<file path="src/rtl/unsigned_divide.sv">
// Sequential restoring divider: one quotient bit per clock, MSB first.
// Divide-by-zero finishes in one cycle with an all-ones quotient and the flag set.
module unsigned_divide #(
  parameter int unsigned NWIDTH = 16,
  parameter int unsigned DWIDTH = 16
) (
  input  logic              i_clk,
  input  logic              i_reset,
  input  logic              i_start,
  input  logic [NWIDTH-1:0] i_n,
  input  logic [DWIDTH-1:0] i_d,
  output logic              o_busy,
  output logic              o_valid,
  output logic [NWIDTH-1:0] o_quot,
  output logic [DWIDTH-1:0] o_rem,
  output logic              o_div_by_zero
);

  localparam int unsigned CW = $clog2(NWIDTH + 1);
  localparam int unsigned PW = DWIDTH + 1;

  typedef enum logic [1:0] {StIdle, StCalc, StDone} state_e;

  state_e            r_state;
  logic [NWIDTH-1:0] r_n;
  logic [DWIDTH-1:0] r_d;
  logic [PW-1:0]     r_part;
  logic [CW-1:0]     r_cnt;
  logic              r_busy;
  logic              r_valid;
  logic [NWIDTH-1:0] r_quot;
  logic [DWIDTH-1:0] r_rem;
  logic              r_dbz;

  logic [PW:0]       w_shift;
  logic [PW:0]       w_dext;
  logic              w_ge;
  logic [PW-1:0]     w_part_next;
  logic [NWIDTH-1:0] w_n_next;
  logic              w_last;

  // r_n holds the unconsumed dividend bits at the top and collects quotient bits at the bottom.
  always_comb begin
    w_shift     = {r_part, r_n[NWIDTH-1]};
    w_dext      = {2'b00, r_d};
    w_ge        = (w_shift >= w_dext);
    w_part_next = w_ge ? PW'(w_shift - w_dext) : PW'(w_shift);
    w_n_next    = {r_n[NWIDTH-2:0], w_ge};
    w_last      = (r_cnt == CW'(NWIDTH - 1));
  end

  always_ff @(posedge i_clk) begin
    if (i_reset) begin
      r_state <= StIdle;
      r_n     <= '0;
      r_d     <= '0;
      r_part  <= '0;
      r_cnt   <= '0;
      r_busy  <= 1'b0;
      r_valid <= 1'b0;
      r_quot  <= '0;
      r_rem   <= '0;
      r_dbz   <= 1'b0;
    end else begin
      unique case (r_state)
        StIdle: begin
          r_valid <= 1'b0;
          if (i_start) begin
            r_n    <= i_n;
            r_d    <= i_d;
            r_part <= '0;
            r_cnt  <= '0;
            if (i_d == '0) begin
              r_state <= StDone;
              r_valid <= 1'b1;
              r_quot  <= '1;
              r_rem   <= '0;
              r_dbz   <= 1'b1;
            end else begin
              r_state <= StCalc;
              r_busy  <= 1'b1;
            end
          end
        end
        StCalc: begin
          r_n    <= w_n_next;
          r_part <= w_part_next;
          r_cnt  <= r_cnt + CW'(1);
          if (w_last) begin
            r_state <= StDone;
            r_busy  <= 1'b0;
            r_valid <= 1'b1;
            r_quot  <= w_n_next;
            r_rem   <= DWIDTH'(w_part_next);
            r_dbz   <= 1'b0;
          end
        end
        StDone: begin
          r_valid <= 1'b0;
          r_state <= StIdle;
        end
        default: r_state <= StIdle;
      endcase
    end
  end

  assign o_busy        = r_busy;
  assign o_valid       = r_valid;
  assign o_quot        = r_quot;
  assign o_rem         = r_rem;
  assign o_div_by_zero = r_dbz;

endmodule
</file>
<file path="config.mk">
export PLATFORM = ihp-sg13g2
export DESIGN_NAME = unsigned_divide
export DESIGN_NICKNAME = d
export VERILOG_FILES = /design/src/rtl/unsigned_divide.sv
export SDC_FILE = /design/constraint.sdc
export NUM_CORES = 1
export LEC_CHECK = 0
export BUFFER_PORTS_ARGS = -buffer_cell sg13g2_buf_1
export CAP_MARGIN = 20
export CORE_MARGIN = 24
export CORE_UTILIZATION = 40
export CTS_CLUSTER_DIAMETER = 40
export DETAILED_ROUTE_END_ITERATION = 10
export GPL_TIMING_DRIVEN = 0
export PLACE_DENSITY = 0.58
export SYNTH_ARGS = -nofsm -noshare
export SYNTH_HDL_FRONTEND = slang
export SYNTH_SLANG_ARGS = --single-unit
</file>
<file path="constraint.sdc">
create_clock -name i_clk -period 4.4 [get_ports i_clk]
set_input_delay 0.44 -clock i_clk [delete_from_list [all_inputs] [get_ports i_clk]]
set_output_delay 0.44 -clock i_clk [all_outputs]
set_load 0.05 [all_outputs]
</file>
==> results.txt, run 1 <==
----------------------------------------------------
[Global route]
  Overflow left after global routing ... 0
  Antenna violations before repair ... 0
  Largest net degree at the start of global routing ... 17
  Number of global-route vias before repair ... 4668
  Wire length of the first global-routing pass ... 31700 um
  Total routing usage reported by global routing ... 0.0712

[Logic synthesis]
  Per-instance average area after synthesis ... 15.0 um^2
  Flip-flop and latch count after synthesis ... 91
  Synth Flop Type ... sg13g2_dfrbpq_1
  Synthesized netlist cell count ... 619
  Proportion of synthesized chip area in sequential cells ... 0.482
  Count of unique library cells instantiated by Yosys ... 34
  Post-synthesis instance area ... 9260 um^2
  Synth warn ... 1

[Cells and area]
  Share of cells above drive strength 1 ... 0.0459
  Synth-to-Final Area Change ... 23.0%
  Number of antenna diodes ... 0
  Final net count ... 859
  Highest-count cells in the layout ignoring fill and taps ... sg13g2_buf_1, sg13g2_nand2_1, sg13g2_dfrbpq_1, sg13g2_tiehi, sg13g2_a21oi_1
  Most frequent standard cell in the layout excluding fill and tap cells ... sg13g2_buf_1

[Floorplan]
  Effective utilization at floorplan ... 0.414
  X dimension of the die ... 200 um
  Rows ... 39
  Die Footprint ... 40100 um^2
  Die span in y ... 200 um
  Area of the core region ... 22400 um^2
  Number of tapcells ... 0
  Ports placed on the boundary ... 70

[Placed design]
  Routability congestion estimate from global placement ... 0.516
  Placed wire-length estimate ... 16800 um
  Worst slack, placed ... 2110 ps
  Number of buffers added on ports ... 68

[Pwr]
  Leakage power ... 0.733 uW
  Share of power burned in the clock network ... 0.275
  NetSw ... 815 uW
  Max VDD drop ... 0.0490 V
  Reg power frac ... 0.437
  Sw frac ... 0.278
  Part of the power in combinational logic ... 0.288
  Internal power ... 2120 uW
  Cell area power density ... 258 nW/um^2

[Critical path]
  WP data arrival ... 2430 ps
  Critical setup path kind ... reg2reg
  Crit end category ... flip-flop
  Required time at the worst-slack endpoint ... 4570 ps
  Worst-case reg-to-reg path depth ... 12
  Register-to-register setup slack ... 2140 ps
  Worst-path fanout max ... 8
  Kind of start point of the critical path ... flip-flop

[Clock tree]
  Cells resized by post-CTS repair ... 0
  Total CTS buffers ... 17
  CTS clock-pin slew for the worst setup and hold paths ... 30 ps
  Number of clock sinks seen by CTS ... 91
  Number of buffers inserted by hold repair at cts ... 0
  Number of H-tree levels ... 4
  Root buf cell ... sg13g2_buf_8
  Clock tree from TritonCTS ... done
  Clock latency of the later-clocked register in the worst-skew pair ... 300 ps
  Setup Fix Bufs, Post-CTS ... 0
  Number of buffers on the longest clock path ... 2

[Run status]
  Status ... finished with violations
  Violations in the final reports ... max-fanout violations

[Timing]
  Total negative setup slack ... 0 ps
  Worst slew margin ... 0.847
  Period utilisation layout ... 0.514
  Final worst setup slack ... 2140 ps
  Slew Limit Fails ... 0
  Finish-stage setup viols ... 0
  Unrepaired setup endpoints after global routing ... false
  Time the worst path needs with I/O delays and setup ... 2260 ps
  Skew final ... 1.89 ps
  Fmax achieved ... 442 MHz
  Max-fanout violation count ... 1
  Least-Margin Pin Slew ... 383 ps
  Final hold violation count ... 0

[Route]
  DR vias/cell ... 5.66
  Metal3 WL post-DR ... 8680 um
  Routed wirelength normalized by instance count ... 25.1 um
  DR WL Metal4 ... 664 um
  Detailed Route WL ... 20700 um
  Number of vias in the routed layout ... 4680
  1st-iter DRT viols ... 247
  Count of antenna-violating nets left after detailed routing ... 0
  Metal2 WL ... 11400 um
  Number of iterations in the first detailed-routing pass ... 4
  Highest metal layer used by the detailed router ... Metal4
  Detailed-route DRC error count ... 0

[Hold path]
  Worst min-delay path class ... reg2reg
  WHS Path Cells ... 2

[Run]
  Max capacitance violation total ... 0

----------------------------------------------------
## Yosys cell counts, drive strengths merged, types with 3 or more instances
library cell / instances / area (um^2)
or4: 3 / 43.5
nand2: 109 / 791
xnor2: 24 / 348
nor3: 38 / 359
a21o: 9 / 114
nand4: 3 / 32.7
xor2: 7 / 102
buf: 49 / 484
a221oi: 4 / 58.1
o21ai: 53 / 481
nor4: 7 / 76.2
nand2b: 18 / 174
nand3: 8 / 72.6
a22oi: 9 / 97.6
nor2b: 17 / 154
nor2: 67 / 486
a21oi: 71 / 660
and2: 6 / 56.2
inv: 16 / 87.1
dfrbpq: 91 / 4460
## final cells by class
type	count	area (um^2)
clock inverter	5	27.2
multi-input combinational	462	4220
fill	1338	11000
clock buffer	17	749
timing repair buffer	96	697
inverter	16	87.1
tie	91	660
sequential	91	4460
buffer	49	484
## routing by layer
metal	track usage	vias up
Metal1	-	2476
Metal2	0.186	2094
Metal5	0	-
Metal4	0.000112	0
Metal3	0.108	110
## registers in the layout, summed over array words and instances (netlist names)
name,count
o_div_by_zero,1
o_busy,1
r_d,16
r_n,16
r_cnt,5
o_rem,16
r_part,17
o_valid,1
r_state,2
o_quot,16
## cell families after synthesis
group,synth area share
other,0.000784
buffers and inverters,0.0617
AO/OA/AOI/OAI,0.152
XOR/XNOR,0.0486
AND/OR/NAND/NOR,0.255
flip-flops,0.482
## path summary, 6_finish.rpt
kind | endpoint | start
worst max-delay path | o_rem[15]$_SDFFE_PP0P_ | r_part[0]$_SDFFE_PP0P_
worst max register to register | o_rem[15]$_SDFFE_PP0P_ | r_part[0]$_SDFFE_PP0P_
worst min-delay path | o_rem[10]$_SDFFE_PP0P_ | o_rem[10]$_SDFFE_PP0P_
worst min register to register | o_rem[10]$_SDFFE_PP0P_ | o_rem[10]$_SDFFE_PP0P_
## stage by stage
| step | instance area, um^2 | cells | utilization | hold WS [ps] | total power (uW) |
|---|---|---|---|---|---|
| final | 11400 | 827 | 0.509 | 277 | 2940 |
| after global routing | 11400 | 827 | 0.509 | 293 | 3080 |
| after CTS | 11400 | 827 | 0.509 | 283 | 2950 |
| after detailed placement | 10600 | 805 | 0.474 | 275 | 2140 |
| after global placement | 10400 | 777 | 0.465 | 270 | 2100 |
| after floorplan | 9910 | 709 | - | 287 | 1910 |
## worst max-delay path, stage by stage (launching register included)
cell and delay, ps:
sg13g2_dfrbpq_1 210, sg13g2_nand2b_2 140, sg13g2_a221oi_1 220, sg13g2_or4_1 180
sg13g2_a21oi_2 90, sg13g2_a221oi_1 260, sg13g2_o21ai_1 210, sg13g2_a21oi_2 140
sg13g2_buf_8 100, sg13g2_buf_1 200, sg13g2_and2_2 180, sg13g2_a22oi_1 100
sg13g2_a21oi_1 100
## power groups by stage
stage / Combinational (uW) / Clock [uW] / Sequential [uW]
2_1_floorplan: 575 / 0 / 1340
3_3_place_gp: 804 / 0 / 1290
3_5_place_dp: 845 / 0 / 1290
4_1_cts: 849 / 822 / 1280
5_1_grt: 934 / 854 / 1290
6_report: 846 / 807 / 1280
Note: power is estimated with default switching activity, not from simulation.
==> run 2: changes to the inputs <==
==> constraint.sdc (replaced) <==
create_clock -name i_clk -period 2.2 [get_ports i_clk]
set_input_delay 0.22 -clock i_clk [delete_from_list [all_inputs] [get_ports i_clk]]
set_output_delay 0.22 -clock i_clk [all_outputs]
set_load 0.05 [all_outputs]
==> run 2 against run 1 <==
Net effect: the flow still finishes with violations (max-fanout violations); sequential power increased by 100%; combinational power grew 110%; hold slack lost 170 ps; clock skew barely moved; critical path depth is the same; clock power up 100%; flip-flop and latch count did not move; critical endpoint is now r_n[0]$_SDFFE_PP0P_; largest cell class unchanged; largest power group unchanged.
==> results.txt, run 2 (synthesized netlist as in run 1, its figures left out) <==
----------------------------------------------------
[Run status]
  Status ... finished with violations (unchanged)
  Violations in the final reports ... max-fanout violations (unchanged)

[Floorplan]
  Rows ... 39 (unchanged)
  Die span in y ... 200 um (unchanged)
  Effective utilization at floorplan ... 0.414 (unchanged)
  Number of tapcells ... 0 (unchanged)
  X dimension of the die ... 200 um (unchanged)
  Ports placed on the boundary ... 70 (unchanged)
  Die Footprint ... 40100 um^2 (unchanged)
  Area of the core region ... 22400 um^2 (unchanged)

[Timing]
  Slew Limit Fails ... 0 (unchanged)
  Fmax achieved ... 491 MHz (was 442 MHz)
  Skew final ... 1.91 ps (was 1.89 ps)
  Final hold violation count ... 0 (unchanged)
  Final Hold Slack ... 102 ps (was 277 ps)
  Period utilisation layout ... 0.926 (was 0.514)
  Time the worst path needs with I/O delays and setup ... 2040 ps (was 2260 ps)
  Unrepaired setup endpoints after global routing ... false (unchanged)
  Max-fanout violation count ... 1 (unchanged)
  Least-Margin Pin Slew ... 386 ps (was 383 ps)
  Finish-stage setup viols ... 0 (unchanged)
  Worst slew margin ... 0.846 (was 0.847)

[Run]
  Max capacitance violation total ... 0 (unchanged)

[Cells and area]
  Most frequent standard cell in the layout excluding fill and tap cells ... sg13g2_buf_1 (unchanged)
  Final net count ... 862 (was 859)
  Synth-to-Final Area Change ... 23.2% (was 23.0%)
  Number of flip-flops in the largest register ... 17 (unchanged)
  Share of cells above drive strength 1 ... 0.0482 (was 0.0459)
  Reg with most FFs ... r_part (unchanged)
  Fillers ... 1334 (was 1338)
  Highest-count cells in the layout ignoring fill and taps ... sg13g2_buf_1, sg13g2_nand2_1, sg13g2_dfrbpq_1, sg13g2_tiehi, sg13g2_a21oi_1 (unchanged)
  Fraction of the core area covered by cells at the end of the flow ... 0.510 (was 0.509)
  Number of antenna diodes ... 0 (unchanged)

[Hold path]
  Worst min-delay path class ... in2reg (was reg2reg)
  Beginning of the worst hold path ... i_d[1] (was o_rem[10]$_SDFFE_PP0P_)
  WHS Path Cells ... 3 (was 2)
  Hold Path Sink ... r_d[1]$_SDFFE_PP0P_ (was o_rem[10]$_SDFFE_PP0P_)

[Route]
  Count of antenna-violating nets left after detailed routing ... 0 (unchanged)
  Routed wirelength normalized by instance count ... 25.1 um (about the same)
  Number of iterations in the first detailed-routing pass ... 4 (unchanged)
  DR vias/cell ... 5.63 (was 5.66)
  Detailed Route WL ... 20800 um (was 20700 um)
  Detailed-route DRC error count ... 0 (unchanged)
  Highest metal layer used by the detailed router ... Metal5 (was Metal4)
  Metal3 WL post-DR ... 8650 um (was 8680 um)
  Number of vias in the routed layout ... 4674 (was 4680)
  Metal2 WL ... 11600 um (was 11400 um)
  DR WL Metal4 ... 577 um (was 664 um)
  1st-iter DRT viols ... 291 (was 247)

[Critical path]
  Critical setup path kind ... reg2reg (unchanged)
  Startpoint of the worst setup timing path ... r_part[0]$_SDFFE_PP0P_ (unchanged)
  Capture instance of the worst register-to-register path ... r_n[0]$_SDFFE_PP0P_ (was o_rem[15]$_SDFFE_PP0P_)
  Register-to-register setup slack ... 160 ps (was 2140 ps)
  Crit end category ... flip-flop (unchanged)
  WP data arrival ... 2210 ps (was 2430 ps)
  Required time at the worst-slack endpoint ... 2370 ps (was 4570 ps)
  Worst-path fanout max ... 8 (unchanged)
  Worst-case reg-to-reg path depth ... 12 (unchanged)
  Kind of start point of the critical path ... flip-flop (unchanged)
  Worst reg2reg path startpoint ... r_part[0]$_SDFFE_PP0P_ (unchanged)

[Placed design]
  Placed wire-length estimate ... 16800 um (unchanged)
  Routability congestion estimate from global placement ... 0.516 (unchanged)
  Number of buffers added on ports ... 68 (unchanged)

[Pwr]
  Cell area power density ... 518 nW/um^2 (was 258 nW/um^2)
  Leakage power ... 0.732 uW (was 0.733 uW)
  Max VDD drop ... 0.0985 V (was 0.0490 V)
  Total power after layout ... 5910 uW (was 2940 uW)

[Global route]
  Total routing usage reported by global routing ... 0.0713 (was 0.0712)
  Number of global-route vias before repair ... 4673 (was 4668)
  Largest net degree at the start of global routing ... 17 (unchanged)
  Overflow left after global routing ... 0 (unchanged)
  Antenna violations before repair ... 0 (unchanged)
  Wire length of the first global-routing pass ... 31700 um (about the same)

[Clock tree]
  Number of clock sinks seen by CTS ... 91 (unchanged)
  Clock tree from TritonCTS ... done (unchanged)
  Total CTS buffers ... 17 (unchanged)
  Number of buffers inserted by hold repair at cts ... 0 (unchanged)
  Number of buffers on the longest clock path ... 2 (unchanged)
  CTS clock-pin slew for the worst setup and hold paths ... 30 ps (about the same)
  Clock latency of the later-clocked register in the worst-skew pair ... 300 ps (about the same)
  Number of H-tree levels ... 4 (unchanged)
  Root buf cell ... sg13g2_buf_8 (unchanged)

----------------------------------------------------
-- run 2: cell types whose count changed in the layout (fill, tap and decap cells not counted), sizes merged --
cell	previous run	this run
buf	162	165
-- run 2: critical path: stages (launching register included) --
cell	delay, ps
sg13g2_dfrbpq_1	220
sg13g2_nor2b_1	170
sg13g2_a221oi_1	90
sg13g2_or4_1	260
sg13g2_a21oi_2	110
sg13g2_a221oi_1	110
sg13g2_o21ai_1	200
sg13g2_a21oi_2	130
sg13g2_buf_8	110
sg13g2_buf_2	130
sg13g2_and2_2	130
sg13g2_or3_2	180
sg13g2_a21oi_2	70
-- run 2: where the power goes --
| part | total, uW | switching [uW] | internal [uW] |
|---|---|---|---|
| Combinational | 1740 | 1050 | 681 |
| Sequential | 2570 | 74.8 | 2490 |
| Clock | 1610 | 517 | 1100 |
| Total | 5910 | 1650 | 4270 |
-- run 2: area by class of cell --
| type | instances | area (um^2) | area share |
|---|---|---|---|
| inverter | 16 | 87.1 | 0.00763 |
| clock buffer | 17 | 749 | 0.0657 |
| timing repair buffer | 99 | 722 | 0.0633 |
| sequential | 91 | 4460 | 0.391 |
| clock inverter | 5 | 27.2 | 0.00239 |
| tie | 91 | 660 | 0.0579 |
| multi-input combinational | 462 | 4220 | 0.370 |
| buffer | 49 | 484 | 0.0425 |
-- run 2: worst max path at each step --
stage / cells after the start / endpoint / slack, ps
after floorplan: 11 / r_n[0]$_SDFFE_PP0P_ / 490
after global placement: 8 / o_rem[3]$_SDFFE_PP0P_ / 210
after detailed placement: 12 / o_rem[15]$_SDFFE_PP0P_ / -80
after CTS: 12 / o_rem[15]$_SDFFE_PP0P_ / 40
after global routing: 12 / o_rem[15]$_SDFFE_PP0P_ / 6
final: 12 / r_n[0]$_SDFFE_PP0P_ / 160
-- run 2: metrics by stage --
stage	std cells	area (um^2)	setup slack [ps]	setup TNS, ps
after floorplan	709	9910	490	0
after global placement	777	10400	211	0
after detailed placement	805	10600	-79.3	-415
after CTS	829	11400	35.5	0
after global routing	830	11400	6.35	0
final	830	11400	162	0
-- run 2: what timing repair did --
action	CTS	global route
pin swaps	2	2
setup endpoints to repair	20	25
setup buffers	2	1
gates resized for setup	0	2
-- run 2: metal layers --
layer,vias to the layer above,global-route usage
Metal2,2089,0.186
Metal5,-,0
Metal4,2,0.000112
Metal3,103,0.108
Metal1,2480,-
==> run 3: changes to the inputs <==
--- a/config.mk
+++ b/config.mk
@@ -12,7 +12,8 @@
 export CTS_CLUSTER_DIAMETER = 40
 export DETAILED_ROUTE_END_ITERATION = 10
 export GPL_TIMING_DRIVEN = 0
-export PLACE_DENSITY = 0.58
+export PLACE_DENSITY = 0.56
+export SETUP_SLACK_MARGIN = 0.1
 export SYNTH_ARGS = -nofsm -noshare
 export SYNTH_HDL_FRONTEND = slang
 export SYNTH_SLANG_ARGS = --single-unit
==> run 3 against run 2 <==
Net effect: maximum frequency rose by 4.2%; setup slack better by 83 ps; largest power group unchanged; via count grew 0.28%; global-route usage barely moved; cell count increased by 0.12%; critical path type unchanged; combinational power is essentially flat; flip-flop and latch count stayed put; the run still ends with max-fanout violations unresolved; clock skew about the same; total power grew 0.10%; critical path depth is the same.
==> results.txt, run 3 (synthesized netlist as in run 1, its figures left out) <==
----------------------------------------------------
[Placed design]
  Routability congestion estimate from global placement ... 0.494 (was 0.516)
  Worst slack, placed ... -78.5 ps (was -79.3 ps)
  Placed wire-length estimate ... 16600 um (was 16800 um)
  Number of buffers added on ports ... 68 (unchanged)
  Placed Area ... 10600 um^2 (unchanged)

[Cells and area]
  Share of cells above drive strength 1 ... 0.0505 (was 0.0482)
  Synth-to-Final Area Change ... 23.5% (was 23.2%)
  Final net count ... 863 (was 862)
  Fillers ... 1340 (was 1334)
  Final instance area ... 11400 um^2 (about the same)
  Highest-count cells in the layout ignoring fill and taps ... sg13g2_buf_1, sg13g2_nand2_1, sg13g2_dfrbpq_1, sg13g2_tiehi, sg13g2_a21oi_1 (unchanged)
  Number of flip-flops in the largest register ... 17 (unchanged)
  Most frequent standard cell in the layout excluding fill and tap cells ... sg13g2_buf_1 (unchanged)
  Reg with most FFs ... r_part (unchanged)
  Number of antenna diodes ... 0 (unchanged)

[Clock tree]
  Number of clock sinks seen by CTS ... 91 (unchanged)
  Total CTS buffers ... 17 (unchanged)
  Number of H-tree levels ... 4 (unchanged)
  Number of buffers inserted by hold repair at cts ... 0 (unchanged)
  Root buf cell ... sg13g2_buf_8 (unchanged)
  Number of buffers on the longest clock path ... 2 (unchanged)
  Clock tree from TritonCTS ... done (unchanged)
  Clock latency of the later-clocked register in the worst-skew pair ... 300 ps (about the same)
  CTS clock-pin slew for the worst setup and hold paths ... 30 ps (about the same)

[Global route]
  Antenna violations before repair ... 0 (unchanged)
  Overflow left after global routing ... 0 (unchanged)
  Total routing usage reported by global routing ... 0.0711 (was 0.0713)
  Wire length of the first global-routing pass ... 31600 um (was 31700 um)
  Largest net degree at the start of global routing ... 17 (unchanged)
  Number of global-route vias before repair ... 4676 (was 4673)

[Timing]
  Worst slew margin ... 0.876 (was 0.846)
  Time the worst path needs with I/O delays and setup ... 1960 ps (was 2040 ps)
  Max-fanout violation count ... 1 (unchanged)
  Finish-stage setup viols ... 0 (unchanged)
  Least-Margin Pin Slew ... 312 ps (was 386 ps)
  Slew Limit Fails ... 0 (unchanged)
  Final hold violation count ... 0 (unchanged)
  Unrepaired setup endpoints after global routing ... false (unchanged)
  Period utilisation layout ... 0.889 (was 0.926)
  Final worst setup slack ... 245 ps (was 162 ps)
  Fmax achieved ... 511 MHz (was 491 MHz)
  Skew final ... 2.33 ps (was 1.91 ps)

[Run status]
  Violations in the final reports ... max-fanout violations (unchanged)
  Status ... finished with violations (unchanged)

[Route]
  DR WL Metal4 ... 605 um (was 577 um)
  Metal2 WL ... 11400 um (was 11600 um)
  Count of antenna-violating nets left after detailed routing ... 0 (unchanged)
  Routed wirelength normalized by instance count ... 24.7 um (was 25.1 um)
  Number of vias in the routed layout ... 4687 (was 4674)
  Metal3 WL post-DR ... 8530 um (was 8650 um)
  Highest metal layer used by the detailed router ... Metal4 (was Metal5)
  1st-iter DRT viols ... 247 (was 291)
  Detailed Route WL ... 20600 um (was 20800 um)
  Number of iterations in the first detailed-routing pass ... 5 (was 4)
  Detailed-route DRC error count ... 0 (unchanged)
  DR vias/cell ... 5.64 (was 5.63)

[Critical path]
  Worst-path fanout max ... 8 (unchanged)
  Critical path cell sequence ... nand2b_2 > a221oi_1 > or4_1 > a21oi_2 > a221oi_1 > o21ai_1 > a21oi_2 > buf_8 > buf_4 > and2_2 > a22oi_1 > a21oi_1 (was nor2b_1 > a221oi_1 > or4_1 > a21oi_2 > a221oi_1 > o21ai_1 > a21oi_2 > buf_8 > buf_2 > and2_2 > or3_2 > a21oi_2)
  WP data arrival ... 2130 ps (was 2210 ps)
  Maximum cell stage delay along the critical path ... 200 ps (was 260 ps)
  Critical setup path kind ... reg2reg (unchanged)
  Required time at the worst-slack endpoint ... 2370 ps (about the same)
  Crit end category ... flip-flop (unchanged)
  Slowest CP cell ... sg13g2_a221oi_1 (was sg13g2_or4_1)
  Kind of start point of the critical path ... flip-flop (unchanged)

[Hold path]
  Worst min-delay path class ... in2reg (unchanged)

[Pwr]
  Leakage power ... 0.730 uW (was 0.732 uW)
  Cell area power density ... 518 nW/um^2 (about the same)
  Max VDD drop ... 0.0117 V (was 0.0985 V)
  Total power after layout ... 5920 uW (was 5910 uW)

[Floorplan]
  Ports placed on the boundary ... 70 (unchanged)
  Rows ... 39 (unchanged)
  X dimension of the die ... 200 um (unchanged)
  Die Footprint ... 40100 um^2 (unchanged)
  Area of the core region ... 22400 um^2 (unchanged)
  Die span in y ... 200 um (unchanged)
  Number of tapcells ... 0 (unchanged)
  Effective utilization at floorplan ... 0.414 (unchanged)

[Run]
  Max capacitance violation total ... 0 (unchanged)

----------------------------------------------------
[run 3: cell types whose count changed in the layout (fill, tap and decap cells not counted)]
cell and change:
sg13g2_nor2_1 -1, sg13g2_buf_1 +1, sg13g2_buf_4 +1, sg13g2_nor2b_1 -1, sg13g2_nor2_2 +1, sg13g2_buf_2 -1
sg13g2_nor2b_2 +1
[run 3: power breakdown]
part	switching, uW	internal (uW)
Clock	519	1090
Sequential	73.8	2490
Combinational	1050	691
[run 3: cell type report]
type | count | area [um^2] | area share
clock inverter | 5 | 27.2 | 0.00238
buffer | 49 | 484 | 0.0424
timing repair buffer | 100 | 735 | 0.0643
inverter | 16 | 87.1 | 0.00762
multi-input combinational | 462 | 4230 | 0.370
tie | 91 | 660 | 0.0578
clock buffer | 17 | 749 | 0.0656
sequential | 91 | 4460 | 0.390
[run 3: through the flow]
stage / setup TNS (ps) / cells / utilization / hold WS [ps]
3_3_place_gp: 0 / 777 / 0.465 / 269
3_5_place_dp: -558 / 805 / 0.474 / 274
2_1_floorplan: 0 / 709 / - / 287
4_1_cts: 0 / 829 / 0.510 / 76.7
6_report: 0 / 831 / 0.511 / 102
5_1_grt: 0 / 831 / 0.511 / 83.4
[run 3: layer usage]
layer   vias to the layer above  track usage
Metal1                     2481            -
Metal2                     2092        0.184
Metal3                      114        0.108
Metal4                        0     0.000892
Metal5                        -            0
[run 3: worst paths after layout]
kind | cells after the start | start | end | slack (ps)
worst max-delay path | 12 | r_n[15]$_SDFFE_PP0P_ | o_rem[15]$_SDFFE_PP0P_ | 240
worst max register to register | 12 | r_n[15]$_SDFFE_PP0P_ | o_rem[15]$_SDFFE_PP0P_ | 240
worst min register to register | 2 | o_rem[10]$_SDFFE_PP0P_ | o_rem[10]$_SDFFE_PP0P_ | 280
worst min-delay path | 3 | i_d[0] | r_d[0]$_SDFFE_PP0P_ | 100
[run 3: worst max-delay path, delay by kind of cell, from the launching register on]
family | cells | cell delay (ps)
AO/OA/AOI/OAI | 7 | 970
buffers and inverters | 2 | 230
flip-flops | 1 | 190
AND/OR/NAND/NOR | 3 | 450
[run 3: what timing repair did]
item / 4_1_cts / 5_1_grt
setup buffers: 2 / 2
resized for setup: 1 / 4
pin swaps: 2 / 7
cloned: 0 / 0
setup endpoints to repair: 26 / 26
